**src/rtl/serial_adder_borrow_subtractor_pkg.sv**
```systemverilog
// ============================================================================
// serial_adder_borrow_subtractor_pkg : shared FSM encodings and mode values
// Rev 1.0
// ============================================================================
`default_nettype none

package serial_adder_borrow_subtractor_pkg;

  typedef enum logic [1:0] {
    ST_IDLE  = 2'd0,
    ST_SHIFT = 2'd1,
    ST_DONE  = 2'd2
  } state_t;

  localparam logic MODE_ADD = 1'b0;
  localparam logic MODE_SUB = 1'b1;

endpackage

`default_nettype wire

```
**src/rtl/serial_adder_borrow_subtractor_full_adder.sv**
```systemverilog
// ============================================================================
// full_adder_m : single-bit full adder cell reused by the bit-serial unit
// Rev 1.0
// ============================================================================
`default_nettype none

module full_adder_m (
  input  logic a,
  input  logic b,
  input  logic cin,
  output logic sum,
  output logic cout
);

  assign sum  = a ^ b ^ cin;
  assign cout = (a & b) | (a & cin) | (b & cin);

endmodule

`default_nettype wire

```
**src/rtl/serial_adder_borrow_subtractor.sv**
```systemverilog
// ============================================================================
// serial_adder_borrow_subtractor : bit-serial add/sub, one full adder, LSB first
// Rev 1.0
// ============================================================================
`default_nettype none

module serial_adder_borrow_subtractor
  import serial_adder_borrow_subtractor_pkg::*;
#(
  parameter int WIDTH = 4
) (
  input  logic             clk,
  input  logic             reset_p,
  input  logic             start,
  input  logic             mode,
  input  logic [WIDTH-1:0] a,
  input  logic [WIDTH-1:0] b,
  output logic             busy,
  output logic             done,
  output logic [WIDTH-1:0] result,
  output logic             carry_borrow
);

  localparam int CNT_W = (WIDTH > 1) ? $clog2(WIDTH) : 1;

  state_t             state;
  state_t             state_next;
  logic [WIDTH-1:0]   a_sh;
  logic [WIDTH-1:0]   b_sh;
  logic [WIDTH-1:0]   result_q;
  logic [CNT_W-1:0]   cnt;
  logic               carry;
  logic               carry_borrow_q;
  logic               fa_sum;
  logic               fa_cout;

  full_adder_m u_full_adder (
    .a    (a_sh[0]),
    .b    (b_sh[0]),
    .cin  (carry),
    .sum  (fa_sum),
    .cout (fa_cout)
  );

  always_comb begin
    state_next = state;
    busy       = 1'b0;
    done       = 1'b0;
    case (state)
      ST_IDLE: begin
        if (start) state_next = ST_SHIFT;
      end
      ST_SHIFT: begin
        busy = 1'b1;
        if (cnt == CNT_W'(WIDTH - 1)) state_next = ST_DONE;
      end
      ST_DONE: begin
        busy       = 1'b1;
        done       = 1'b1;
        state_next = ST_IDLE;
      end
      default: state_next = ST_IDLE;
    endcase
  end

  always_ff @(posedge clk) begin
    if (reset_p) begin
      state          <= ST_IDLE;
      a_sh           <= '0;
      b_sh           <= '0;
      result_q       <= '0;
      cnt            <= '0;
      carry          <= 1'b0;
      carry_borrow_q <= 1'b0;
    end else begin
      state <= state_next;
      case (state)
        ST_IDLE: begin
          if (start) begin
            // Subtraction is A + ~B + 1: invert B and seed the carry with 1.
            a_sh     <= a;
            b_sh     <= b ^ {WIDTH{mode != MODE_ADD}};
            carry    <= (mode == MODE_SUB);
            cnt      <= '0;
            result_q <= '0;
          end
        end
        ST_SHIFT: begin
          result_q <= {fa_sum, result_q[WIDTH-1:1]};
          a_sh     <= a_sh >> 1;
          b_sh     <= b_sh >> 1;
          carry    <= fa_cout;
          cnt      <= cnt + CNT_W'(1);
        end
        ST_DONE: begin
          carry_borrow_q <= carry;
        end
        default: ;
      endcase
    end
  end

  assign result = result_q;
  // The final carry is visible during the done cycle and held in the register afterwards.
  assign carry_borrow = (state == ST_DONE) ? carry : carry_borrow_q;

endmodule

`default_nettype wire

```
**config.mk**
```make
export PLATFORM = asap7
export DESIGN_NAME = serial_adder_borrow_subtractor
export DESIGN_NICKNAME = d
export VERILOG_FILES = /design/src/rtl/serial_adder_borrow_subtractor_pkg.sv /design/src/rtl/serial_adder_borrow_subtractor_full_adder.sv /design/src/rtl/serial_adder_borrow_subtractor.sv
export SDC_FILE = /design/constraint.sdc
export NUM_CORES = 1
export LEC_CHECK = 0
export BUFFER_PORTS_ARGS = -buffer_cell BUFx2_ASAP7_75t_R
export CORE_MARGIN = 1
export CORE_UTILIZATION = 53
export CORNER = TC
export DETAILED_ROUTE_END_ITERATION = 8
export PLACE_DENSITY_LB_ADDON = 0.08
export SYNTH_ARGS = -nofsm -noshare
export SYNTH_HDL_FRONTEND = slang
export SYNTH_SLANG_ARGS = --single-unit
```
**constraint.sdc**
```tcl
# times in ps, capacitances in fF
create_clock -name clk -period 288 [get_ports clk]
set_input_delay 57.6 -clock clk [delete_from_list [all_inputs] [get_ports clk]]
set_output_delay 57.6 -clock clk [all_outputs]
set_load 3 [all_outputs]
```
# Word-level counts from Yosys, hierarchy flattened
# Index checks and enable logic that the tools add are counted.
dict set report classes {
  reduce_logical 5
  n_eq_ne 5
  n_addsub 1
  n_bitwise 8
  mux 16
}
# cell count
set op_table {}
lappend op_table {{one-hot mux 4 bit (2 select lines)} 3}
lappend op_table {{two-way mux 4 bit} 3}
lappend op_table {{one-hot mux 2 bit (2 select lines)} 2}
lappend op_table {{two-way mux 2 bit} 3}
lappend op_table {{equality test 2 bit, second input constant} 2}
lappend op_table {{two-way mux 1 bit} 4}
lappend op_table {{!= test 2 bit, second input constant} 2}
lappend op_table {{AND reduction 2 bit} 2}
lappend op_table {{XOR 4 bit} 1}
lappend op_table {{bitwise AND 1 bit} 3}
lappend op_table {{adder 2 x 1 -> 2 bit, second input constant} 1}
lappend op_table {{equality test 2 x 1 -> 1 bit, second input constant} 1}
lappend op_table {{logical NOT 2 bit} 1}
lappend op_table {{bitwise OR 1 bit} 2}
lappend op_table {{one-hot mux 1 bit (2 select lines)} 1}
lappend op_table {{nonzero test 2 bit} 1}
lappend op_table {{OR reduction 2 bit} 1}
lappend op_table {{XOR 1 bit} 2}
dict set report word_totals {
  regBits 18
  out_inout_bits 7
  in_bits 12
  wordCells 42
}

# Longest topological paths before layout
# Gate-level depths: netlist of run 1.
dict set report depth {
  word_depth 4
  ltp_mapped 6
  mapped_depth_nobuf 5
}

# By module
# From an unflattened synthesis of run 1, not the netlist that was laid out.
dict set report hier_totals {
  cells_unflattened 98
  hier_area_um2 13.195
}
# mod n_inst area_each_um2 cells_each seq_area_each_um2
set by_module_without_submodules {}
lappend by_module_without_submodules {serial_adder_borrow_subtractor 1 12.845 95 5.249}
lappend by_module_without_submodules {full_adder_m 1 0.350 3 0.000}

# Worst setup path after synthesis of run 1
# OpenSTA, ideal clock, no wires.
dict set report synth_path {
  kind {register to register}
  startpoint {register state[1]}
  endpoint {register b_sh[3]}
  setup_time_ps 20.3
  required_time_ps 267.7
  period_less_slack_ps 209.9
  stages_incl_launch_ff 5
  setup_slack_ps 78.1
  n_path_buf 1
  t_arrival_ps 189.6
  cell_sequence {DFFHQNx1 BUFx2 AND2x2 OR4x1 NAND2x2}
}
dict set report synth_via {
  elab_chain_len 3
  elab_cells_between_ends 6
  classes_between {eq/ne (2); mux (1); reduce/logical (3)}
}
# element line
set synth_rtl {}
lappend synth_rtl {{start, declared} serial_adder_borrow_subtractor.sv:26} ;# state_t state;
lappend synth_rtl {{start signal, assigned} serial_adder_borrow_subtractor.sv:76} ;# state <= state_next;
lappend synth_rtl {{equality test 2 x 1 -> 1 bit or logical NOT 2 bit (tied branches)} serial_adder_borrow_subtractor.sv:77} ;# case (state)
lappend synth_rtl {{nonzero test 2 bit (no line) or != test 2 bit (tied branches)} --}
lappend synth_rtl {{AND reduction 2 bit (no line)} --}
lappend synth_rtl {{end signal, assigned} serial_adder_borrow_subtractor.sv:82} ;# b_sh <= b ^ {WIDTH{mode != MODE_ADD}};
lappend synth_rtl {{end signal, assigned} serial_adder_borrow_subtractor.sv:91} ;# b_sh <= b_sh >> 1;
lappend synth_rtl {{end, declared} serial_adder_borrow_subtractor.sv:29} ;# logic [WIDTH-1:0] b_sh;
# Parallel ways exist; a longest one is shown, timed or not.
# A chain may end at the register's enable or synchronous reset.

# Final worst setup path of run 1
dict set report layout_path {
  startpoint {register state[0]}
  endpoint {output port busy}
}
dict set report layout_via {
  elab_chain_len 3
  elab_cells_between_ends 4
  classes_between {eq/ne (2); mux (1); reduce/logical (1)}
}
# element line
set layout_rtl {}
lappend layout_rtl {{equality test 2 bit or equality test 2 x 1 -> 1 bit (tied branches)} serial_adder_borrow_subtractor.sv:49} ;# case (state)
lappend layout_rtl {{OR reduction 2 bit (no line) (*)} --}
lappend layout_rtl {{two-way mux 1 bit (*)} serial_adder_borrow_subtractor.sv:49}
lappend layout_rtl {{end, declared} serial_adder_borrow_subtractor.sv:18} ;# output logic busy,
# Every way passes the cells marked *; elsewhere a longest branch is shown, timed or not.

==> results.yml, run 1 <==
floorplan:
  initial_core_util_pct: 55.38
  die_area_um2: 49.31
  die_w_um: 7.022
  rows: 18
  die_h_um: 7.022
  io_pins: 19
  core-area_um2: 24.14
critical_path:
  endpoint_kind: "output pin"
  cp_data_required_time_ps: 230
  crit_path_max_fanout: 11
  path_delay_family: "flip-flops"
  startpoint: "state[0]$_SDFFE_PP0P_"
  r2r_start: "state[0]$_SDFFE_PP0P_"
  slowest_stage: "DFFHQNx2"
  rrSetupSlack_ps: 58
  crit_buf_inv: 2
  path_cells: "INVx5 -> NAND2x2 -> NAND2x1 -> BUFx2"
  critPathKind: "register to output pin"
  worst_setup_path_start_kind: "register"
  cp.arrival_ps: 221
  critical-path-max-stage-delay_ps: 85
sta:
  fin_crit_sh_pct: 96.74
  fin_crit_ps: 278.6
  skew_ps: 3.329
  fmax_ghz: 3.589
  setup_viol: 0
  hold_viol: 0
  setup-tns-final_ps: 0
  rsz0062_at_grt: "no"
  worst-slew-pin-transition_ps: 94.20
  finalWorstSetupSlack_ps: 9.380
  slew_headroom_pct: 70.56
  slew_viol_final: 0
grt:
  grt_pass1_vias: 900
  grt_max_degree: 14
  grt_usage_pct: 6.045
  grt_pass1_wl_um: 383
  overflow: 0
detailed_routing:
  finalWirelength_um: 218
  first_pass_iters: 2
  vias: 900
  ant_nets: 0
  first_iter_violations: 35
  avgViaCountPerCell: 5.921
  drc: 0
  wire_per_inst_um: 1.434
clocking:
  cts_tree: "done"
  hold_buffers: 0
  htreeDepth: 1
  numCtsBuffers: 3
  clk_path_buf_depth: 2
  clk_latency_ps: 44
  numClockSinks: 18
  clkTransAtPathRegs_ps: 30
  cts-root-buf: "BUFx2"
power_and_ir_drop:
  peakVddDrop_mv: 4.154
  power_density_nw_per_um2: 9310
  p_leak_nw: 12.60
  power_mw: 0.1448
logic_synthesis:
  ys_warn_count: 1
  syn_area_um2: 13.37
  yosysTopAreaCell: "DFFHQNx1"
  synth-seq-cells: 18
  synth.avg_cell_area_um2: 0.1378
  synth_area_leaders: "DFFHQNx1, XNOR2x2, AOI221x1"
  yosysUniqueCellTypes: 29
  synth_ff_type: "DFFHQNx1"
  ys_seq_area_share_pct: 39.26
  synthCells: 97
  async_flop_share_pct: 0
  synth_nets: 110
  synth_top_area_share_pct: 39.26
hold_path:
  holdCritStartpoint: "a[0]"
  hold_path.class: "input pin to register"
final_layout:
  drive_gt1_share_pct: 41.38
  multi_input_area_um2: 6.765
  final_nets: 131
  fin_cells: 152
  final_common_cell: "BUFx2"
  final_cell_mix: "BUFx2, DFFHQNx1, INVx1"
  area_growth_syn_to_layout_pct: 16.36
  fillers: 143
  antennaDiodeCount: 0
  seq_area_um2: 5.278
placed_design:
  place_ws_ps: 45.72
  place.gp.congestion: 0.4813
  hpwlAfterDp_um: 168.6
  dp.cells: 147
  io_buffers: 18
outcome:
  status: "finished clean"
run:
  drv_cap: 0
cell families (layout without fill, tap and decap cells):
logic type | after synthesis | in the layout | synth area share, %
compound gates | 23 | 23 | 21.70
xor+xnor | 4 | 4 | 4.798
fa+ha+maj | 1 | 1 | 1.527
buf+inv | 19 | 38 | 10.14
flops | 18 | 18 | 39.26
simple gates | 32 | 32 | 22.57
final cells by class:
class / instances / share of cell area [%]
sequential: 18 / 33.93
clock buffer: 3 / 1.406
inverter: 14 / 4.311
timing repair buffer: 21 / 10.12
multi-input combinational: 60 / 43.49
tap: 36 / 6.748
state kept, by name, indices dropped and copies added, names as in the netlist:
name / flops
a_sh: 4
b_sh: 4
carry: 1
carry_borrow_q: 1
cnt: 2
result: 4
state: 2
layer usage:
layer  GRT usage, %  vias up  routed length [µm]  part of all wire (%)
M1                -      372                   -                     -
M2            13.31      480                  87                    40
M3            10.66       38                 100                    46
M4            2.949       10                  21                   9.6
M5            3.101        0                   8                   3.7
M6                0        0                   0                     0
M7                0        -                   0                     0
repair_timing:
item,4_1_cts,5_1_grt
resized for setup,2,0
setup buffers,0,2
setup endpoints to repair,2,2
endpoints found under the hold margin,0,0
through the flow:
stage	utilization (%)	instance area, µm²	hold WS [ps]
global placement	62.68	15.13	61.03
detailed placement	62.68	15.13	61.48
floorplan	-	13.37	58.04
finish	64.43	15.56	38.61
global route	64.43	15.56	37.53
CTS	63.71	15.38	37.56
path summary, 6_finish.rpt:
kind                                               end  cells after the start
worst min-delay path              a_sh[0]$_SDFFE_PP0P_                      3
worst max register to register  result[1]$_SDFFE_PP0P_                      4
worst min register to register    a_sh[1]$_SDFFE_PP0P_                      1
worst max-delay path                              busy                      4
cells in the mapped netlist, drive strengths merged (3+ instances only):
master  instances
DFFHQN         18
INV            14
NAND2           8
AND2            6
AND4            5
BUF             5
NOR2            5
AO21            4
OA21            4
XNOR2           4
AO221           3
AO32            3
AOI221          3
OA211           3
OR3             3
report_power, final:
group	switching [mW]	total, mW	internal [mW]
Combinational	0.0149	0.0294	0.0144
Clock	0.0215	0.0324	0.0109
Sequential	0.00379	0.0830	0.0792
tightest hold or removal path: cells and delay by family:
| kind | cells | cell delay, ps |
|---|---|---|
| AND/OR/NAND/NOR | 1 | 11 |
| buffers and inverters | 1 | 15 |
| AO/OA/AOI/OAI | 1 | 14 |
No activity file was read; power rests on OpenSTA's default activity.
==> run 2: changes to the inputs <==
--- a/config.mk
+++ b/config.mk
@@ -11,6 +11,7 @@
 export CORNER = TC
 export DETAILED_ROUTE_END_ITERATION = 8
 export PLACE_DENSITY_LB_ADDON = 0.08
+export REMOVE_ABC_BUFFERS = 1
 export SYNTH_ARGS = -nofsm -noshare
 export SYNTH_HDL_FRONTEND = slang
 export SYNTH_SLANG_ARGS = --single-unit
==> results.yml, run 2 (synthesis gave the netlist of run 1 again) <==
sta:
  fin_crit_sh_pct: 96.45
  setup_viol: 0
  fmax_ghz: 3.600
  slew_viol_final: 0
  hold_viol: 0
  fin_crit_ps: 277.8
  rsz0062_at_grt: "no"
  worst-slew-pin-transition_ps: 95.59
  slew_headroom_pct: 70.13
  skew_ps: 3.088
  setup-tns-final_ps: 0
final_layout:
  final_cell_mix: "BUFx2, DFFHQNx1, INVx1"
  drive_gt1_share_pct: 39.47
  fin_area_um2: 15.37
  final_nets: 129
  final_common_cell: "BUFx2"
  area_growth_syn_to_layout_pct: 14.94
  fillers: 151
  seq_area_um2: 5.263
  final_util_pct: 63.65
  antennaDiodeCount: 0
  multi_input_area_um2: 6.765
placed_design:
  io_buffers: 18
  hpwlAfterDp_um: 166.6
  placed_area_um2: 15.13
  place.gp.congestion: 0.4709
run:
  drv_cap: 0
clocking:
  numCtsBuffers: 3
  cts_tree: "done"
  numClockSinks: 18
  htreeDepth: 1
  clk_latency_ps: 44
  clkTransAtPathRegs_ps: 29
  cts-root-buf: "BUFx2"
  clk_path_buf_depth: 2
power_and_ir_drop:
  p_leak_nw: 12.13
  power_density_nw_per_um2: 9392
  peakVddDrop_mv: 4.441
  power_mw: 0.1443
detailed_routing:
  avgViaCountPerCell: 5.893
  route.m3.wl_um: 94
  drt-m2-wl_um: 85
  wire_per_inst_um: 1.427
  routed-wl-m4_um: 23
  ant_nets: 0
  first_pass_iters: 4
  first_iter_violations: 38
  finalWirelength_um: 214
  drc: 0
  vias: 884
floorplan:
  die_area_um2: 49.31
  io_pins: 19
  die_h_um: 7.022
  rows: 18
  initial_core_util_pct: 55.38
  core-area_um2: 24.14
  die_w_um: 7.022
critical_path:
  path_cells: "INVx5 -> NAND2x2 -> NAND2x1 -> BUFx2"
  worst_setup_path_start_kind: "register"
  cp_data_required_time_ps: 230
  endpoint_kind: "output pin"
  critPathKind: "register to output pin"
  cp.arrival_ps: 220
  crit_path_max_fanout: 11
  slowest_stage: "DFFHQNx2"
  critical-path-max-stage-delay_ps: 85
grt:
  grt_max_degree: 14
  overflow: 0
  grt_pass1_vias: 877
  grt_pass1_wl_um: 371
  grt_usage_pct: 5.853
outcome:
  status: "finished clean"
hold_path:
  hold_path.class: "input pin to register"
run 2: changes by cell type in the layout (fill, tap and decap cells not counted), sizes merged:
cell  change
BUF       -2
run 2: final timing paths:
| kind | startpoint | endpoint | slack (ps) | cells after the start |
|---|---|---|---|---|
| setup / recovery | state[0]$_SDFFE_PP0P_ | busy | 10 | 4 |
| hold / removal | a[1] | a_sh[1]$_SDFFE_PP0P_ | 39 | 3 |
| setup reg to reg | state[0]$_SDFFE_PP0P_ | result[1]$_SDFFE_PP0P_ | 56 | 4 |
| hold reg to reg | a_sh[0]$_SDFFE_PP0P_ | a_sh[0]$_SDFFE_PP0P_ | 62 | 1 |
run 2: worst max-delay path: cells and delay by family, from the launching register on:
family	cells	cell delay [ps]
buf+inv	2	49
flops	1	85
simple gates	2	39
run 2: layout make-up:
type	count	share of cell area, %
Tap cell	36	6.831
Sequential cell	18	34.25
Timing Repair Buffer	19	9.108
Inverter	14	4.364
Multi-Input combinational cell	60	44.02
Clock buffer	3	1.423
run 2: per-stage QoR:
stage,cells,worst slack (ps),hold WS (ps)
4_1_cts,150,10.04,37.17
3_5_place_dp,147,43.18,62.28
2_1_floorplan,92,60.21,54.84
3_3_place_gp,147,48.38,62.03
5_1_grt,150,1.304,38.05
6_report,150,10.21,38.94
run 2: power by group:
part	internal [mW]	switching, mW	total (mW)	leakage (nW)
Clock	0.0109	0.0214	0.0323	0.205
Sequential	0.0792	0.00376	0.0830	4.08
Combinational	0.0144	0.0147	0.0291	7.84
Total	0.105	0.0398	0.144	12.1
run 2: per-layer routing:
| metal | part of all wire (%) | up-vias | global-route usage (%) |
|---|---|---|---|
| M2 | 40 | 450 | 12.61 |
| M1 | - | 368 | - |
| M7 | 0 | - | 0 |
| M5 | 4.7 | 0 | 3.273 |
| M6 | 0 | 0 | 0 |
| M4 | 11 | 11 | 2.443 |
| M3 | 44 | 55 | 10.66 |
run 2: repair_timing:
item                                    in CTS  in global routing
endpoints found under the setup margin       1                  0
gates resized for setup                      1                  0
hold buffers                                 0                  0
setup buffers                                0                  0
==> run 3: changes to the inputs <==
--- a/config.mk
+++ b/config.mk
@@ -5,6 +5,7 @@
 export SDC_FILE = /design/constraint.sdc
 export NUM_CORES = 1
 export LEC_CHECK = 0
+export ABC_AREA = 1
 export BUFFER_PORTS_ARGS = -buffer_cell BUFx2_ASAP7_75t_R
 export CORE_MARGIN = 1
 export CORE_UTILIZATION = 53
==> results.yml, run 3 <==
outcome:
  status: "finished clean"
detailed_routing:
  routed-wl-m4_um: 18
  ant_nets: 0
  drc: 0
  drt-m2-wl_um: 80
  finalWirelength_um: 220
  vias: 910
  route.m3.wl_um: 114
  avgViaCountPerCell: 5.170
  first_pass_iters: 2
  wire_per_inst_um: 1.250
  first_iter_violations: 4
power_and_ir_drop:
  peakVddDrop_mv: 4.529
  power_mw: 0.1664
  switching_share_pct: 31.54
  p_sw_mw: 0.05250
  seqPwrFrac_pct: 50.0
  clockPowerShare_pct: 24.3
  combPwrFrac_pct: 25.7
  power_density_nw_per_um2: 9357
  p_leak_nw: 14.23
  power.internal_mw: 0.1139
logic_synthesis:
  ys_warn_count: 1
  synthTopCellsByCount: "AOI21x1, INVx1, DFFHQNx1"
  synth_most_common_cell: "AOI21x1"
  synth_comb_area_leader: "compound AO/OA/AOI/OAI gates"
  syn_area_um2: 15.48
  synth-seq-cells: 18
  ys_seq_area_share_pct: 33.90
  synthCells: 115
  yosysTopAreaCell: "DFFHQNx1"
  async_flop_share_pct: 0
  synth-xor-area-share_pct: 4.143
  synthSimpleGateAreaFrac_pct: 16.85
  synth_area_leaders: "DFFHQNx1, AOI21x1, OAI21x1"
  synth-compound-area-share_pct: 29.47
  synth.avg_cell_area_um2: 0.1346
  synth_ff_type: "DFFHQNx1"
  yosysUniqueCellTypes: 25
  synth_top_area_share_pct: 33.90
  synthAdderAreaFrac_pct: 1.318
critical_path:
  endpoint_kind: "output pin"
  worst_setup_path_start_kind: "register"
  rrSetupSlack_ps: 80
  critPathKind: "register to output pin"
  cp_data_required_time_ps: 230
  cp.arrival_ps: 219
  crit_path_max_fanout: 10
sta:
  hold_viol: 0
  fin_crit_ps: 276.9
  rsz0062_at_grt: "no"
  worst-slew-pin-transition_ps: 65.82
  fin_crit_sh_pct: 96.14
  fmax_ghz: 3.612
  setup_viol: 0
  slew_headroom_pct: 79.43
  hold_slack_ps: 26.05
  slew_viol_final: 0
  setup-tns-final_ps: 0
  skew_ps: 3.672
final_layout:
  area_growth_syn_to_layout_pct: 14.88
  final_nets: 152
  antennaDiodeCount: 0
  final_common_cell: "BUFx2"
  final_cell_mix: "BUFx2, AOI21x1, INVx1"
  fillers: 157
  final_util_pct: 64.86
  drive_gt1_share_pct: 34.06
grt:
  grt_pass1_vias: 978
  grt_pass1_wl_um: 389
  overflow: 0
  grt_max_degree: 15
  grt_usage_pct: 5.815
floorplan:
  io_pins: 19
  initial_core_util_pct: 56.46
  die_w_um: 7.405
  die_area_um2: 54.83
  rows: 19
  die_h_um: 7.405
  core-area_um2: 27.43
clocking:
  numClockSinks: 18
  clk_latency_ps: 46
  clkTransAtPathRegs_ps: 32
  cts_tree: "done"
  numCtsBuffers: 3
  clk_path_buf_depth: 2
  htreeDepth: 1
  cts-root-buf: "BUFx2"
placed_design:
  hpwlAfterDp_um: 179.6
  io_buffers: 18
  place.gp.congestion: 0.4766
run:
  drv_cap: 0
hold_path:
  hold_path.class: "input pin to register"
## run 3: final timing paths
check	depth (start not counted)	to	startpoint
setup / recovery	5	carry_borrow	state[0]$_SDFFE_PP0P_
hold / removal	2	cnt[1]$_SDFFE_PP0P_	reset_p
setup reg to reg	5	state[0]$_SDFFE_PP0P_	state[0]$_SDFFE_PP0P_
hold reg to reg	1	result[2]$_SDFFE_PP0P_	result[3]$_SDFFE_PP0P_
## run 3: cells by family after synthesis
family,Yosys count
XOR/XNOR,4
AND/OR/NAND/NOR,25
buffers and inverters,28
adder cells (fa/ha/maj),1
AO/OA/AOI/OAI,39
flip-flops,18
## run 3: layer usage
layer / vias up / global-route usage (%) / part of all wire [%]
M1: 405 / - / -
M2: 469 / 11.26 / 36
M3: 27 / 11.96 / 52
M4: 9 / 3.432 / 8.2
M5: 0 / 1.794 / 3.2
M6: 0 / 0 / 0
M7: - / 0 / 0
## run 3: critical path: stages (launching register included)
cell and delay, ps:
DFFHQNx2 78, INVx5 25, NOR2x2 18, NAND2x2 17
NAND2x2 11, BUFx2 25
## run 3: power groups by stage
stage	sequential (mW)	clock, mW	combinational (mW)
floorplan	0.0863	0	0.0331
global placement	0.0865	0	0.0414
detailed placement	0.0866	0	0.0418
CTS	0.0835	0.0419	0.0419
global route	0.0834	0.0441	0.0450
finish	0.0831	0.0405	0.0428
## run 3: stage by stage
step	area [µm²]	setup WS, ps	cells
after floorplan	14.48	18.07	110
after global placement	17.25	49.90	170
after detailed placement	17.25	47.58	170
after CTS	17.61	0.7900	174
after global routing	17.79	1.997	176
final	17.79	11.12	176
## run 3: timing repair
action / 4_1_cts / 5_1_grt
resized for setup: 2 / 0
hold endpoints to repair: 0 / 0
setup endpoints to repair: 2 / 2
hold buffers: 0 / 0
pin swaps: 0 / 0
setup buffers: 0 / 2
## run 3: layout make-up
type	count	area, µm²	share of cell area [%]
Inverter	23	1.210	6.803
Sequential cell	18	5.278	29.67
Clock buffer	4	0.3353	1.885
Tap cell	38	1.108	6.230
Timing Repair Buffer	24	1.837	10.33
Multi-Input combinational cell	69	8.019	45.08
